===== src/rtl/contador_iteraciones.sv =====
// contador_iteraciones: iteration counter with a start/busy/done handshake.
// Counts down from n_i to 0 or up from 0 to n_i, in one-shot or auto-reload
// mode, with a one-cycle terminal-count pulse and a saturating round counter.
// The limit, direction and mode are captured at start, so the controlling FSM
// may change n_i while a count is in progress.
// Optional build macro: CONTADOR_PRESCALER_EN adds presc_i and a prescaler that
// divides the enabled cycles before each step.

module contador_iteraciones #(
    parameter int unsigned WIDTH   = 8,
    parameter int unsigned ROUND_W = 4,
    parameter int unsigned PRESC_W = 4
) (
    input  logic               clk,
    input  logic               rst,
    input  logic               start_i,
    input  logic               stop_i,
    input  logic               en_i,
    input  logic [WIDTH-1:0]   n_i,
    input  logic               dir_i,
    input  logic               auto_reload_i,
`ifdef CONTADOR_PRESCALER_EN
    input  logic [PRESC_W-1:0] presc_i,
`endif
    output logic [WIDTH-1:0]   count_o,
    output logic               busy_o,
    output logic               tc_o,
    output logic               done_o,
    output logic [ROUND_W-1:0] rounds_o
);

    typedef enum logic [1:0] {
        StIdle,
        StRun,
        StDone
    } state_e;

    state_e             state_q, state_d;
    logic [WIDTH-1:0]   count_q, count_d;
    logic [WIDTH-1:0]   lim_q, lim_d;
    logic               dir_q, dir_d;
    logic               ar_q, ar_d;
    logic               tc_q, tc_d;
    logic [ROUND_W-1:0] rounds_q, rounds_d;

    logic [WIDTH-1:0]   init_val;
    logic [WIDTH-1:0]   term_val;
    logic               start_ok;
    logic               step_hit;

    // Start and terminal values follow the captured direction, not dir_i.
    assign init_val = dir_q ? '0 : lim_q;
    assign term_val = dir_q ? lim_q : '0;

    // A start is only honoured outside RUN; in RUN it is ignored.
    assign start_ok = start_i && (state_q != StRun);

`ifdef CONTADOR_PRESCALER_EN
    logic [PRESC_W-1:0] presc_q, presc_d;

    // A step happens only on the enabled cycle where the prescaler reaches presc_i.
    assign step_hit = (presc_q == presc_i);

    // Prescaler next state: cleared on stop/start, advanced or wrapped on enabled RUN cycles.
    always_comb begin
        presc_d = presc_q;
        if (stop_i || start_ok) begin
            presc_d = '0;
        end else if ((state_q == StRun) && en_i) begin
            presc_d = step_hit ? '0 : presc_q + PRESC_W'(1);
        end
    end

    // Prescaler register.
    always_ff @(posedge clk) begin
        if (rst) begin
            presc_q <= '0;
        end else begin
            presc_q <= presc_d;
        end
    end
`else
    logic [PRESC_W-1:0] presc_lim;

    // No prescaler: a zero limit makes every enabled cycle a step.
    assign presc_lim = '0;
    assign step_hit  = ~|presc_lim;
`endif

    // Next-state logic; priority is stop, then start, then enable.
    always_comb begin
        state_d  = state_q;
        count_d  = count_q;
        lim_d    = lim_q;
        dir_d    = dir_q;
        ar_d     = ar_q;
        rounds_d = rounds_q;
        tc_d     = 1'b0;

        if (stop_i) begin
            // Abort keeps count and rounds visible; done clears via the state.
            state_d = StIdle;
        end else if (start_ok) begin
            lim_d    = n_i;
            dir_d    = dir_i;
            ar_d     = auto_reload_i;
            count_d  = dir_i ? '0 : n_i;
            rounds_d = '0;
            state_d  = StRun;
        end else if ((state_q == StRun) && en_i && step_hit) begin
            if (count_q == term_val) begin
                tc_d = 1'b1;
                if (ar_q) begin
                    count_d = init_val;
                    if (rounds_q != '1) begin
                        rounds_d = rounds_q + ROUND_W'(1);
                    end
                end else begin
                    // One-shot: count parks on the terminal value.
                    state_d = StDone;
                end
            end else if (dir_q) begin
                count_d = count_q + WIDTH'(1);
            end else begin
                count_d = count_q - WIDTH'(1);
            end
        end
    end

    // State and datapath registers with synchronous reset.
    always_ff @(posedge clk) begin
        if (rst) begin
            state_q  <= StIdle;
            count_q  <= '0;
            lim_q    <= '0;
            dir_q    <= 1'b0;
            ar_q     <= 1'b0;
            tc_q     <= 1'b0;
            rounds_q <= '0;
        end else begin
            state_q  <= state_d;
            count_q  <= count_d;
            lim_q    <= lim_d;
            dir_q    <= dir_d;
            ar_q     <= ar_d;
            tc_q     <= tc_d;
            rounds_q <= rounds_d;
        end
    end

    // Outputs come straight from registers.
    assign count_o  = count_q;
    assign busy_o   = (state_q == StRun);
    assign done_o   = (state_q == StDone);
    assign tc_o     = tc_q;
    assign rounds_o = rounds_q;

    // The count never leaves the range bounded by the captured limit.
    assert property (@(posedge clk) disable iff (rst) count_q <= lim_q);

    // A terminal pulse can only follow a cycle spent in RUN.
    assert property (@(posedge clk) disable iff (rst) tc_q |-> ($past(state_q) == StRun));

endmodule


===== config.mk =====
export PLATFORM = ihp-sg13g2
export DESIGN_NAME = contador_iteraciones
export DESIGN_NICKNAME = d
export VERILOG_FILES = /design/src/rtl/contador_iteraciones.sv
export SDC_FILE = /design/constraint.sdc
export NUM_CORES = 1
export LEC_CHECK = 0
export BUFFER_PORTS_ARGS = -buffer_cell sg13g2_buf_1
export CAP_MARGIN = 20
export CORE_ASPECT_RATIO = 0.9
export CORE_UTILIZATION = 52
export CTS_CLUSTER_DIAMETER = 50
export DETAILED_ROUTE_END_ITERATION = 8
export HOLD_SLACK_MARGIN = 0.03
export PLACE_DENSITY = 0.78
export SYNTH_ARGS = -nofsm -noshare
export SYNTH_HDL_FRONTEND = slang
export SYNTH_SLANG_ARGS = --single-unit

===== constraint.sdc =====
create_clock -name clk -period 1.4 [get_ports clk]
set_input_delay 0.21 -clock clk [delete_from_list [all_inputs] [get_ports clk]]
set_output_delay 0.21 -clock clk [all_outputs]
set_load 0.05 [all_outputs]

=== Word level (Yosys, flattened, before mapping) ===
Index checks and enable logic that the tools add are counted.
Widths: inputs -> output; s select.

* Equality and inequality tests: 7
* Reduce and logical (&&, ||, !) cells: 14
* Mux-type cells: 18
* Add/subtract/negate cells: 3
* Bitwise operators: 3

{| class="wikitable"
|+ Operators by type and width
! operator !! count
|-
| $mux 8 || 8
|-
| $mux 4 || 5
|-
| $reduce_and 3->1 || 3
|-
| $add 8x1->8 const B || 1
|-
| $eq 8x8->1 || 1
|-
| $reduce_bool 2->1 || 4
|-
| $sub 8x1->8 const B || 1
|-
| $mux 1 || 5
|-
| $reduce_and 5->1 || 1
|-
| $add 4x1->4 const B || 1
|-
| $ne 2x1->1 const B || 2
|-
| $ne 4x4->1 const B || 1
|-
| $reduce_or 4->1 || 1
|-
| $ne 3x3->1 const B || 1
|-
| $not 1->1 || 3
|-
| $reduce_or 3->1 || 1
|-
| $eq 2x1->1 const B || 1
|-
| $eq 2x2->1 const B || 1
|-
| $logic_and 1x1->1 || 2
|-
| $reduce_and 2->1 || 1
|-
| $reduce_or 2->1 || 1
|}

* Logic and storage cells: 53
* Bits in registers: 25
* Input port bits: 15

=== Depth between registers and ports, before layout ===
Gate-level depths: netlist of the first run.

* Word-level depth: 6
* Gate-level depth with buffers: 9

=== Worst setup path after synthesis of the first run ===
Ideal clock, no wire load.

* Path kind: flip-flop to flip-flop
* Start point: register count_q[6] (netlist: count_o[6])
* End point: register count_q[4] (netlist: count_o[4])
* Stages on the path, launching flop included: 9
* Arrival time: 1413 ps
* Data required time: 1262 ps
* Buffers on the path: 1
* Setup slack: -151 ps
* Clock period less this slack: 1551 ps
* Path through: dfrbpq_1 -> and2_1 -> a22oi_1 -> nand3b_1 -> a221oi_1 -> buf_2 -> and4_1 -> o21ai_1 -> a221oi_1

* Longest elaborated chain between the ends: 4
* Elaborated cells between the ends (all ways): 6

{| class="wikitable"
|+ RTL lines
! what !! RTL line !! RTL
|-
| from (decl) || 39 || <nowiki>logic [WIDTH-1:0] count_q, count_d;</nowiki>
|-
| from (signal assigned) || 142 || <nowiki>count_q <= count_d;</nowiki>
|-
| $eq 8x8->1 (*) || 111 || <nowiki>if (count_q == term_val) begin</nowiki>
|-
| $mux 8 || 111 ||
|-
| $mux 8 || 110 || <nowiki>end else if ((state_q == StRun) && en_i && step_hit) begin</nowiki>
|-
| $mux 8 || 103 || <nowiki>end else if (start_ok) begin</nowiki>
|}

Mark *: on every way between the ends. The rest lies on a longest branch, timed or not. The select of a mux whose other input is x is not followed.
A chain may end at the register's enable or synchronous reset.

=== Worst setup path after layout of the first run ===
* Start point: register count_q[7] (netlist: count_o[7])
* End point: register rounds_q[2] (netlist: rounds_o[2])

* Longest elaborated chain between the ends: 3

{| class="wikitable"
|+ RTL lines
! what !! RTL line !! RTL
|-
| $eq 8x8->1 || 111 ||
|-
| $reduce_bool 2->1 (no source line) || - ||
|-
| $reduce_and 5->1 (no source line) || - ||
|-
| to (signal assigned) || 147 || <nowiki>rounds_q <= rounds_d;</nowiki>
|-
| to (decl) || 44 || <nowiki>logic [ROUND_W-1:0] rounds_q, rounds_d;</nowiki>
|}

No other way between the ends.

==> results.ini, run 1 <==
[sta]
rsz0062_at_grt = yes
skew_ps = 7.13
period_minus_slack_ps = 1420
finalHoldViolCount = 0
min_period_over_period_pct = 101
setup_ws_ps = -15.5
setup_viol = 3
slew_headroom_pct = 91.1
fmax_ghz = 0.706
slew_violations = 0
drv_fanout = 0
tightest_slew_ps = 222

[worst_setup_path]
crit_chain = xnor2_1 -> a22oi_1 -> nand3b_1 -> a221oi_1 -> buf_2 -> buf_1 -> nand4_1 -> o21ai_1 -> a21oi_1
critPathKind = flop to flop
cp_slowest_cell = dfrbpq_2
cpPeakStageDelay_ps = 220
required_ps = 1480
r2r_cells = 9
cp-start-kind = flop
crit_fanout = 7
path_delay_family = compound AO/OA/AOI/OAI gates
critPathArrivalTime_ps = 1490
crit_buf_inv = 2
path_depth = 9
crit_path_end_kind = flop

[global_routing]
grt_first_pass_wirelength_mm = 11.1
grt_overflow = 0
grt_max_degree = 9
grt_pass1_vias = 1903
grt_usage_pct = 7.53
grt_antenna_before_repair = 0

[routing]
drt-total-wl_mm = 6.84
avgRoutedWirePerCell_um = 21.1
metal4_length_um = 274
drt_iter0_drc = 135
vias_per_cell = 5.83
drt-pass1-iter-count = 4
ant_nets = 0
drt-metal2-wl_mm = 3.31
via_count = 1889
dr_wl_metal3_mm = 3.25
drc_errors = 0

[min_path]
hold_class = primary input to flop
min_path_cells = 3

[layout]
drive_gt1_share_pct = 11.7
multi_input_area_mm2 = 0.00176
register_area_mm2 = 0.00124
n_antenna_cell = 0
area_growth_pct = 24.9
final_nets = 338
fin_area_mm2 = 0.00397
nFillCells = 322

[placement]
port_buffers = 29
placed_area_mm2 = 0.00378
post-dp-hpwl_mm = 5.43
place.gp.congestion = 0.493

[synth]
ys_ff_latch = 25
syn_area_mm2 = 0.00318
synth_largest_area_cell = dfrbpq_1
yosys.cell_types.count = 28
yosys_warnings = 1
synth_cells = 231
synth_area_leaders = dfrbpq_1 (39%), a21oi_1 (7.4%), nand2_1 (6.9%), o21ai_1 (6.9%), a221oi_1 (5.0%)
synth_top_area_share_pct = 38.6
ys_seq_area_share_pct = 38.6
avgSynthCellArea_um2 = 13.8

[floorplan]
dieArea_mm2 = 0.0128
die_w_um = 117
fp.dieH_um = 109
tapCellCount = 0
row_count = 19
coreArea_mm2 = 0.00589
initial_utilization_pct = 53.9
ios = 30

[power_and_ir_drop]
power.leakage_nw = 133
vdd_drop_max_mv = 5.37
power_per_cell_area_mw_per_mm2 = 468
total_power_w = 0.00186

[clock_tree]
htreeDepth = 2
cts-root-buf = buf_4
cts_hold_buf = 0
cts_inserted_buffers = 5
cts_tree = done
insertion_delay_ps = 200
clock-sinks = 25
clk_pin_slew_ps = 50
cts_buffer_depth = 2

[status]
violations = setup timing
status = finished, violations left

[run]
maxCapViolCount = 0

-- cells in the mapped netlist --
| library cell | n |
|---|---|
| xnor2_1 | 7 |
| xor2_1 | 1 |
| inv_2 | 2 |
| and2_1 | 13 |
| a21oi_1 | 26 |
| a22oi_1 | 6 |
| nor4_1 | 4 |
| nor2_1 | 9 |
| buf_1 | 13 |
| nand2_1 | 30 |
| and3_1 | 1 |
| nor2b_2 | 1 |
| inv_1 | 11 |
| tiehi | 1 |
| nor2b_1 | 4 |
| nand4_1 | 5 |
| a221oi_1 | 11 |
| o21ai_1 | 24 |
| nand3_1 | 10 |
| nor3_1 | 2 |
| and4_1 | 9 |
| buf_2 | 4 |
| nor4_2 | 1 |
| or4_1 | 1 |
| nand2b_1 | 5 |
| a21o_1 | 2 |
| nand3b_1 | 3 |
| dfrbpq_1 | 25 |
-- worst paths after layout --
path | endpoint | slack [ps] | start
setup / recovery | rounds_o[2] | -20 | count_o[7]
hold / removal | ar_q | 180 | auto_reload_i
setup reg to reg | rounds_o[2] | -20 | count_o[7]
hold reg to reg | rounds_o[2] | 330 | rounds_o[2]
-- worst register-to-register path: cells and delay by family (launching register included) --
| kind | cells | stage delay, ps |
|---|---|---|
| compound gates | 4 | 450 |
| simple gates | 2 | 280 |
| flops | 1 | 220 |
| xor+xnor | 1 | 100 |
| buf+inv | 2 | 250 |
-- flip-flops by register name, indices dropped and copies added, names as in the netlist --
name,cells
lim_q,8
dir_q,1
rounds_o,4
state_q,2
tc_o,1
ar_q,1
count_o,8
-- per-layer routing --
metal   vias to the layer above  share of wire [%]  global-route usage (%)
Metal5                        -              0.058                       0
Metal4                        4                4.0                   0.257
Metal1                     1004                  -                       -
Metal2                      817                 48                    18.1
Metal3                       64                 48                    12.4
-- final cells by class --
class | instances | area share [%]
timing repair buffer | 78 | 15.5
clock inverter | 3 | 0.412
multi-input combinational | 175 | 44.4
clock buffer | 5 | 1.83
sequential | 25 | 31.4
inverter | 13 | 1.92
tie | 25 | 4.57
-- stage by stage --
stage	setup slack (ps)	instances	util [%]	hold slack, ps	TNS (ps)
after floorplan	-5.32	255	-	295	-24.9
after global routing	-130	324	67.3	181	-1270
after detailed placement	-22.7	308	64.1	316	-86.0
final	-15.5	324	67.3	181	-24.3
after global placement	21.8	308	64.1	317	0
after CTS	7.11	318	66.2	176	0
-- logic make-up after synthesis --
logic type	Yosys count	synth area share (%)
other	1	0.228
AO/OA/AOI/OAI	69	22.2
AND/OR/NAND/NOR	98	29.0
flip-flops	25	38.6
XOR/XNOR	8	3.66
buffers and inverters	30	6.45
-- power by group --
part / switching, W / internal, W / total [W]
clock network: 0.000169 / 0.000139 / 0.000308
registers: 0.0000267 / 0.00102 / 0.00105
logic: 0.000304 / 0.000199 / 0.000503
total: 0.000500 / 0.00136 / 0.00186
-- repair_timing --
item / CTS / global route
pin swaps: 1 / 16
setup buffers: 2 / 6
setup endpoints to repair: 9 / 15
gates resized for setup: 8 / 5
-- layout by cell type, fill, tap and decap left out, types with 8 or more instances in the layout --
cell      count
and2_1       13
a221oi_1     11
tiehi        25
and4_1        9
buf_1        64
nand3_1      10
a21oi_1      25
nor2_1        8
dfrbpq_1     14
buf_2        11
inv_1        13
o21ai_1      24
dfrbpq_2     11
nand2_1      30
No activity file was read; power rests on OpenSTA's default activity.
==> run 2, diff against run 1 <==
--- a/config.mk
+++ b/config.mk
@@ -7,10 +7,11 @@
 export LEC_CHECK = 0
 export BUFFER_PORTS_ARGS = -buffer_cell sg13g2_buf_1
 export CAP_MARGIN = 20
-export CORE_ASPECT_RATIO = 0.9
+export CORE_ASPECT_RATIO = 0.8
 export CORE_UTILIZATION = 52
 export CTS_CLUSTER_DIAMETER = 50
 export DETAILED_ROUTE_END_ITERATION = 8
+export GPL_TIMING_DRIVEN = 0
 export HOLD_SLACK_MARGIN = 0.03
 export PLACE_DENSITY = 0.78
 export SYNTH_ARGS = -nofsm -noshare
==> results.ini, run 2 (synthesis results as in run 1) <==
[status]
status = finished, violations left
violations = setup timing

[clock_tree]
cts_hold_buf = 0  ; unchanged
htreeDepth = 2  ; unchanged
cts_tree = done
insertion_delay_ps = 200  ; about the same
cts_inserted_buffers = 5  ; unchanged
clock-sinks = 25  ; unchanged
cts-root-buf = buf_4
clk_pin_slew_ps = 50  ; about the same
cts_buffer_depth = 2  ; unchanged

[worst_setup_path]
r2r-start = count_o[0]
critPathKind = flop to flop
r2r-end = count_o[6]
r2r_cells = 10  ; +1
r2r_setup_slack_ps = -140  ; -120 ps
crit_path_end_kind = flop
critPathArrivalTime_ps = 1580  ; +90 ps
crit_fanout = 8  ; +1
required_ps = 1450  ; -30 ps
crit_start = count_o[0]
cp-start-kind = flop

[power_and_ir_drop]
power_per_cell_area_mw_per_mm2 = 467  ; -0.16%
total_power_w = 0.00195  ; +5.2%
power.leakage_nw = 131  ; -1.5%
vdd_drop_max_mv = 4.97  ; -7.3%

[layout]
n_antenna_cell = 0  ; unchanged
drive_gt1_share_pct = 15.6  ; +3.9 points
most-common-layout-cells = buf_1 (62), nand2_1 (28), tiehi (25)
final_nets = 341  ; +0.89%
area_growth_pct = 31.6
layout_commonest_cell = buf_1
fin_util_pct = 70.7  ; +3.4 points
fin_area_mm2 = 0.00418  ; +5.4%
nFillCells = 290  ; -9.9%

[min_path]
min_path_cells = 3  ; unchanged
worstHoldStart = auto_reload_i
holdPathEnd = ar_q
hold_class = primary input to flop

[routing]
routed.top_layer = Metal5
dr_wl_metal3_mm = 3.54  ; +8.9%
drt-total-wl_mm = 7.91  ; +16%
ant_nets = 0  ; unchanged
drc_errors = 0  ; unchanged
vias_per_cell = 6.24  ; +7.0%
drt-metal2-wl_mm = 3.70  ; +12%
metal4_length_um = 664  ; +140%
avgRoutedWirePerCell_um = 24.2  ; +15%
via_count = 2039  ; +7.9%
drt_iter0_drc = 150  ; +11%
drt-pass1-iter-count = 6  ; +2

[global_routing]
grt_first_pass_wirelength_mm = 12.3  ; +10%
grt_antenna_before_repair = 0  ; unchanged
grt_pass1_vias = 1962  ; +3.1%
grt_overflow = 0  ; unchanged
grt_max_degree = 9  ; unchanged
grt_usage_pct = 8.50  ; +0.97 points

[floorplan]
row_count = 18  ; -1
coreArea_mm2 = 0.00591  ; +0.28%
dieArea_mm2 = 0.0128  ; +0.20%
initial_utilization_pct = 53.7  ; -0.15 points
die_w_um = 122  ; +4.3%
ios = 30  ; unchanged
tapCellCount = 0  ; unchanged
fp.dieH_um = 105  ; -3.9%

[sta]
rsz0062_at_grt = yes
tightest_slew_ps = 286  ; +63.3 ps
fmax_ghz = 0.651  ; -7.8%
period_minus_slack_ps = 1540  ; +120 ps
slew_violations = 0  ; unchanged
slew_headroom_pct = 88.6  ; -2.5 points
setup_ws_ps = -135  ; -120 ps
skew_ps = 10.2  ; +3.07 ps
drv_fanout = 0  ; unchanged
min_period_over_period_pct = 110  ; +8.6 points
finalHoldViolCount = 0  ; unchanged
setup_viol = 15  ; +12

[placement]
port_buffers = 27  ; -6.9%
post-place-ws_ps = -415  ; -392 ps
placed_area_mm2 = 0.00366  ; -3.0%
post-dp-hpwl_mm = 5.50  ; +1.3%
place.gp.congestion = 0.479  ; -2.8%

[run]
maxCapViolCount = 0  ; unchanged

[run 2: cell count changes in the layout (fill, tap and decap cells not counted), moves of 3 or more]
cell	delta
a21oi_1	-3
a21oi_2	+3
buf_2	-3
buf_8	+7
[run 2: final cells by class]
cell class                 instances  area [um^2]  area share [%]
timing repair buffer              65          626            15.0
clock inverter                     3         16.3           0.390
inverter                          13         78.0            1.87
tie                               25          181            4.34
buffer                            16          160            3.82
multi-input combinational        175         1800            43.1
clock buffer                       5         72.6            1.74
sequential                        25         1240            29.8
[run 2: worst max-delay path: stages, from the launching register on]
cell and delay (ps):
dfrbpq_2 200, buf_4 100, nand2b_1 50, o21ai_1 50, or4_1 240, a221oi_1 160, buf_2 150, buf_8 80
and4_1 130, o21ai_1 80, a221oi_1 150
[run 2: timing repair]
| action | 4_1_cts | 5_1_grt |
|---|---|---|
| pin swaps | 14 | 20 |
| setup endpoints to repair | 17 | 17 |
| gates resized for setup | 33 | 19 |
| setup buffers | 22 | 14 |
| hold endpoints to repair | 0 | 0 |
| cloned | 0 | 0 |
[run 2: metrics by stage]
stage               setup TNS (ps)  hold WS (ps)  instances
detailed placement           -4680           319        296
floorplan                    -24.9           295        255
global placement             -1330           316        282
CTS                           -247           169        316
global route                 -2690           186        327
finish                       -1170           175        327
[run 2: how the worst max path moves through the flow]
stage                 endpoint  slack (ps)
floorplan           count_o[0]          -5
global placement    count_o[5]        -130
detailed placement  count_o[5]        -420
CTS                 count_o[5]         -60
global route        count_o[6]        -240
finish              count_o[6]        -140
[run 2: where the power goes]
| group | switching [W] | internal (W) | total [W] |
|---|---|---|---|
| clock | 0.000171 | 0.000139 | 0.000310 |
| combinational | 0.000325 | 0.000262 | 0.000587 |
| sequential | 0.0000375 | 0.00102 | 0.00106 |
| total | 0.000534 | 0.00142 | 0.00195 |
[run 2: per-layer routing]
metal	up-vias	global-route usage, %
Metal3	110	13.9
Metal4	2	0.514
Metal1	1017	-
Metal2	910	20.3
Metal5	-	0
==> run 3, diff against run 2 <==
==> config.mk (replaced) <==
export PLATFORM = ihp-sg13g2
export DESIGN_NAME = contador_iteraciones
export DESIGN_NICKNAME = d
export VERILOG_FILES = /design/src/rtl/contador_iteraciones.sv
export SDC_FILE = /design/constraint.sdc
export NUM_CORES = 1
export LEC_CHECK = 0
export ABC_AREA = 1
export BUFFER_PORTS_ARGS = -buffer_cell sg13g2_buf_2
export CAP_MARGIN = 20
export CORE_ASPECT_RATIO = 0.8
export CORE_UTILIZATION = 51
export CTS_CLUSTER_DIAMETER = 50
export DETAILED_ROUTE_END_ITERATION = 8
export GPL_TIMING_DRIVEN = 0
export HOLD_SLACK_MARGIN = 0.03
export PLACE_DENSITY = 0.77
export SYNTH_ARGS = -nofsm -noshare
export SYNTH_HDL_FRONTEND = slang
export SYNTH_SLANG_ARGS = --single-unit
==> results.ini, run 3 <==
[layout]
area_growth_pct = 31.5  ; about the same
final_nets = 325  ; -4.7%
stdcell_count = 311  ; -4.9%
layout_commonest_cell = buf_2
fin_util_pct = 72.1  ; +1.4 points
most-common-layout-cells = buf_2 (33), inv_1 (30), nand2_1 (30)
n_antenna_cell = 0  ; unchanged
drive_gt1_share_pct = 24.8  ; +9.2 points
fin_area_mm2 = 0.00396  ; -5.3%

[placement]
dpl.cell_count = 283  ; -4.4%
placed_area_mm2 = 0.00351  ; -4.1%
port_buffers = 29  ; +7.4%
place.gp.congestion = 0.473  ; -1.4%
post-dp-hpwl_mm = 4.75  ; -14%

[floorplan]
coreArea_mm2 = 0.00549  ; -7.1%
ios = 30  ; unchanged
die_w_um = 121  ; -1.2%
initial_utilization_pct = 54.8  ; +1.1 points
dieArea_mm2 = 0.0125  ; -2.3%
row_count = 17  ; -1
fp.dieH_um = 104  ; -1.1%
tapCellCount = 0  ; unchanged

[sta]
setup_viol = 14  ; -1
timing.setup.tns_ps = -1030  ; +142 ps
finalHoldViolCount = 0  ; unchanged
drv_fanout = 0  ; unchanged
fmax_ghz = 0.660  ; +1.4%
rsz0062_at_grt = yes
setup_ws_ps = -114  ; +21.1 ps
slew_headroom_pct = 91.6  ; +3.0 points
tightest_slew_ps = 211  ; -74.1 ps
skew_ps = 2.45  ; -7.75 ps
min_period_over_period_pct = 108  ; -1.5 points
period_minus_slack_ps = 1510  ; -21.1 ps
slew_violations = 0  ; unchanged

[global_routing]
grt_first_pass_wirelength_mm = 10.7  ; -12%
grt_antenna_before_repair = 0  ; unchanged
grt_pass1_vias = 1744  ; -11%
grt_overflow = 0  ; unchanged
grt_usage_pct = 7.68  ; -0.82 points
grt_max_degree = 9  ; unchanged

[worst_setup_path]
cp-start-kind = flop
cpPeakStageDelay_ps = 220  ; -20 ps
required_ps = 1480  ; +30 ps
crit_fanout = 4  ; -4
critPathArrivalTime_ps = 1590  ; about the same
crit_top_cell = buf_1
crit_path_end_kind = flop
crit_chain = buf_16 -> xnor2_1 -> inv_1 -> nand2_1 -> and3_1 -> nand4_1 -> buf_2 -> buf_1 -> o21ai_1 -> nand2b_2 -> buf_1 -> a21oi_2 -> nor2_2
cp_slowest_cell = dfrbpq_2
critPathKind = flop to flop

[power_and_ir_drop]
power.leakage_nw = 120  ; -8.4%
total_power_w = 0.00187  ; -4.3%
vdd_drop_max_mv = 5.84  ; +17%
power_per_cell_area_mw_per_mm2 = 472  ; +1.1%

[synth]
netlist_top_cells_count = a21oi_1 (34), nand2_1 (34), inv_1 (27)
syn_area_mm2 = 0.00301  ; -5.3%
synth_top_area_share_pct = 40.7  ; +2.1 points
ys_seq_area_share_pct = 40.7  ; +2.1 points
synth-xor-area-share_pct = 5.79  ; +2.1 points
synth_largest_area_cell = dfrbpq_1
yosys_warnings = 1  ; unchanged
avgSynthCellArea_um2 = 13.6  ; -0.97%
synth_cells = 221  ; -4.3%
ys_ff_latch = 25  ; unchanged
synth_comb_area_leader = simple AND/OR/NAND/NOR gates
synth_mux_area_share_pct = 0  ; unchanged
yosys.cell_types.count = 33  ; +18%
synth_area_leaders = dfrbpq_1 (41%), a21oi_1 (10%), nand2_1 (8.2%), o21ai_1 (6.6%), inv_1 (4.9%)
synth_compound_area_share_pct = 19.8  ; -2.4 points
synthSimpleGateAreaFrac_pct = 24.2  ; -4.7 points
synth_flop_cell = dfrbpq_1

[routing]
drt-metal2-wl_mm = 3.39  ; -8.4%
avgRoutedWirePerCell_um = 21.8  ; -10%
ant_nets = 0  ; unchanged
metal4_length_um = 409  ; -38%
vias_per_cell = 5.68  ; -8.9%
drt-pass1-iter-count = 4  ; -2
drt_iter0_drc = 150  ; unchanged
via_count = 1767  ; -13%
drt-total-wl_mm = 6.77  ; -14%
drc_errors = 0  ; unchanged
dr_wl_metal3_mm = 2.97  ; -16%

[clock_tree]
clk_pin_slew_ps = 50  ; about the same
insertion_delay_ps = 190  ; about the same
htreeDepth = 2  ; unchanged
cts_tree = done
cts_buffer_depth = 2  ; unchanged
clock-sinks = 25  ; unchanged
cts_inserted_buffers = 5  ; unchanged
cts_hold_buf = 0  ; unchanged
cts-root-buf = buf_4

[status]
status = finished, violations left
violations = setup timing

[run]
maxCapViolCount = 0  ; unchanged

[min_path]
hold_class = primary input to flop

## run 3: changes by cell type after synthesis, moves of 4 or more
cell / change
and4_1: -9
nand4_1: -4
a21oi_1: +8
nor2_1: +4
a221oi_1: -10
nand2_1: +4
inv_1: +16
and2_1: -12
buf_1: -10
## run 3: final cells by class
class / instances / area, um^2
fillers: 275 / 1530
plain buffers: 5 / 90.7
inverters: 31 / 194
flip-flops and latches: 25 / 1230
clock inverters: 3 / 16.3
repair buffers: 59 / 597
clock buffers: 5 / 72.6
tie cells: 25 / 181
multi-input cells: 158 / 1580
## run 3: logic make-up after synthesis
kind of cell,after synthesis
flops,25
simple gates,83
compound gates,63
xor+xnor,12
other cells,1
buf+inv,37
## run 3: power by group
group	internal, W	switching [W]
registers	0.00102	0.0000332
logic	0.000232	0.000296
clock network	0.000138	0.000151
## run 3: timing repair
item	4_1_cts	5_1_grt
pin swaps	8	14
setup buffers	18	4
endpoints found under the setup margin	16	18
gates resized for setup	23	14
## run 3: worst max-delay path, delay by kind of cell, from the launching register on
family,cells,cell delay (ps)
buffers and inverters,5,440
AOI/OAI and AO/OA,2,190
and+or+nand+nor,5,440
xor gates and xnor gates,1,100
DFF,1,220
## run 3: worst paths after layout
check                           cells past startpoint  slack, ps          end     startpoint
worst max-delay path                               13       -110  rounds_o[0]          dir_q
worst max register to register                     13       -110  rounds_o[0]          dir_q
worst min register to register                      2        320  rounds_o[3]    rounds_o[3]
worst min-delay path                                3        180         ar_q  auto_reload_i
## run 3: per-layer routing
metal	up-vias	share of wire [%]	GRT usage, %
Metal1	901	-	-
Metal2	798	50	19.0
Metal3	68	44	12.0
Metal4	0	6.0	0.483
Metal5	-	0	0
## run 3: per-stage QoR
step / setup WS, ps / hold WS [ps]
after detailed placement: -727 / 303
after floorplan: 0.384 / 266
after CTS: -103 / 172
after global routing: -230 / 180
after global placement: -115 / 286
final: -114 / 184
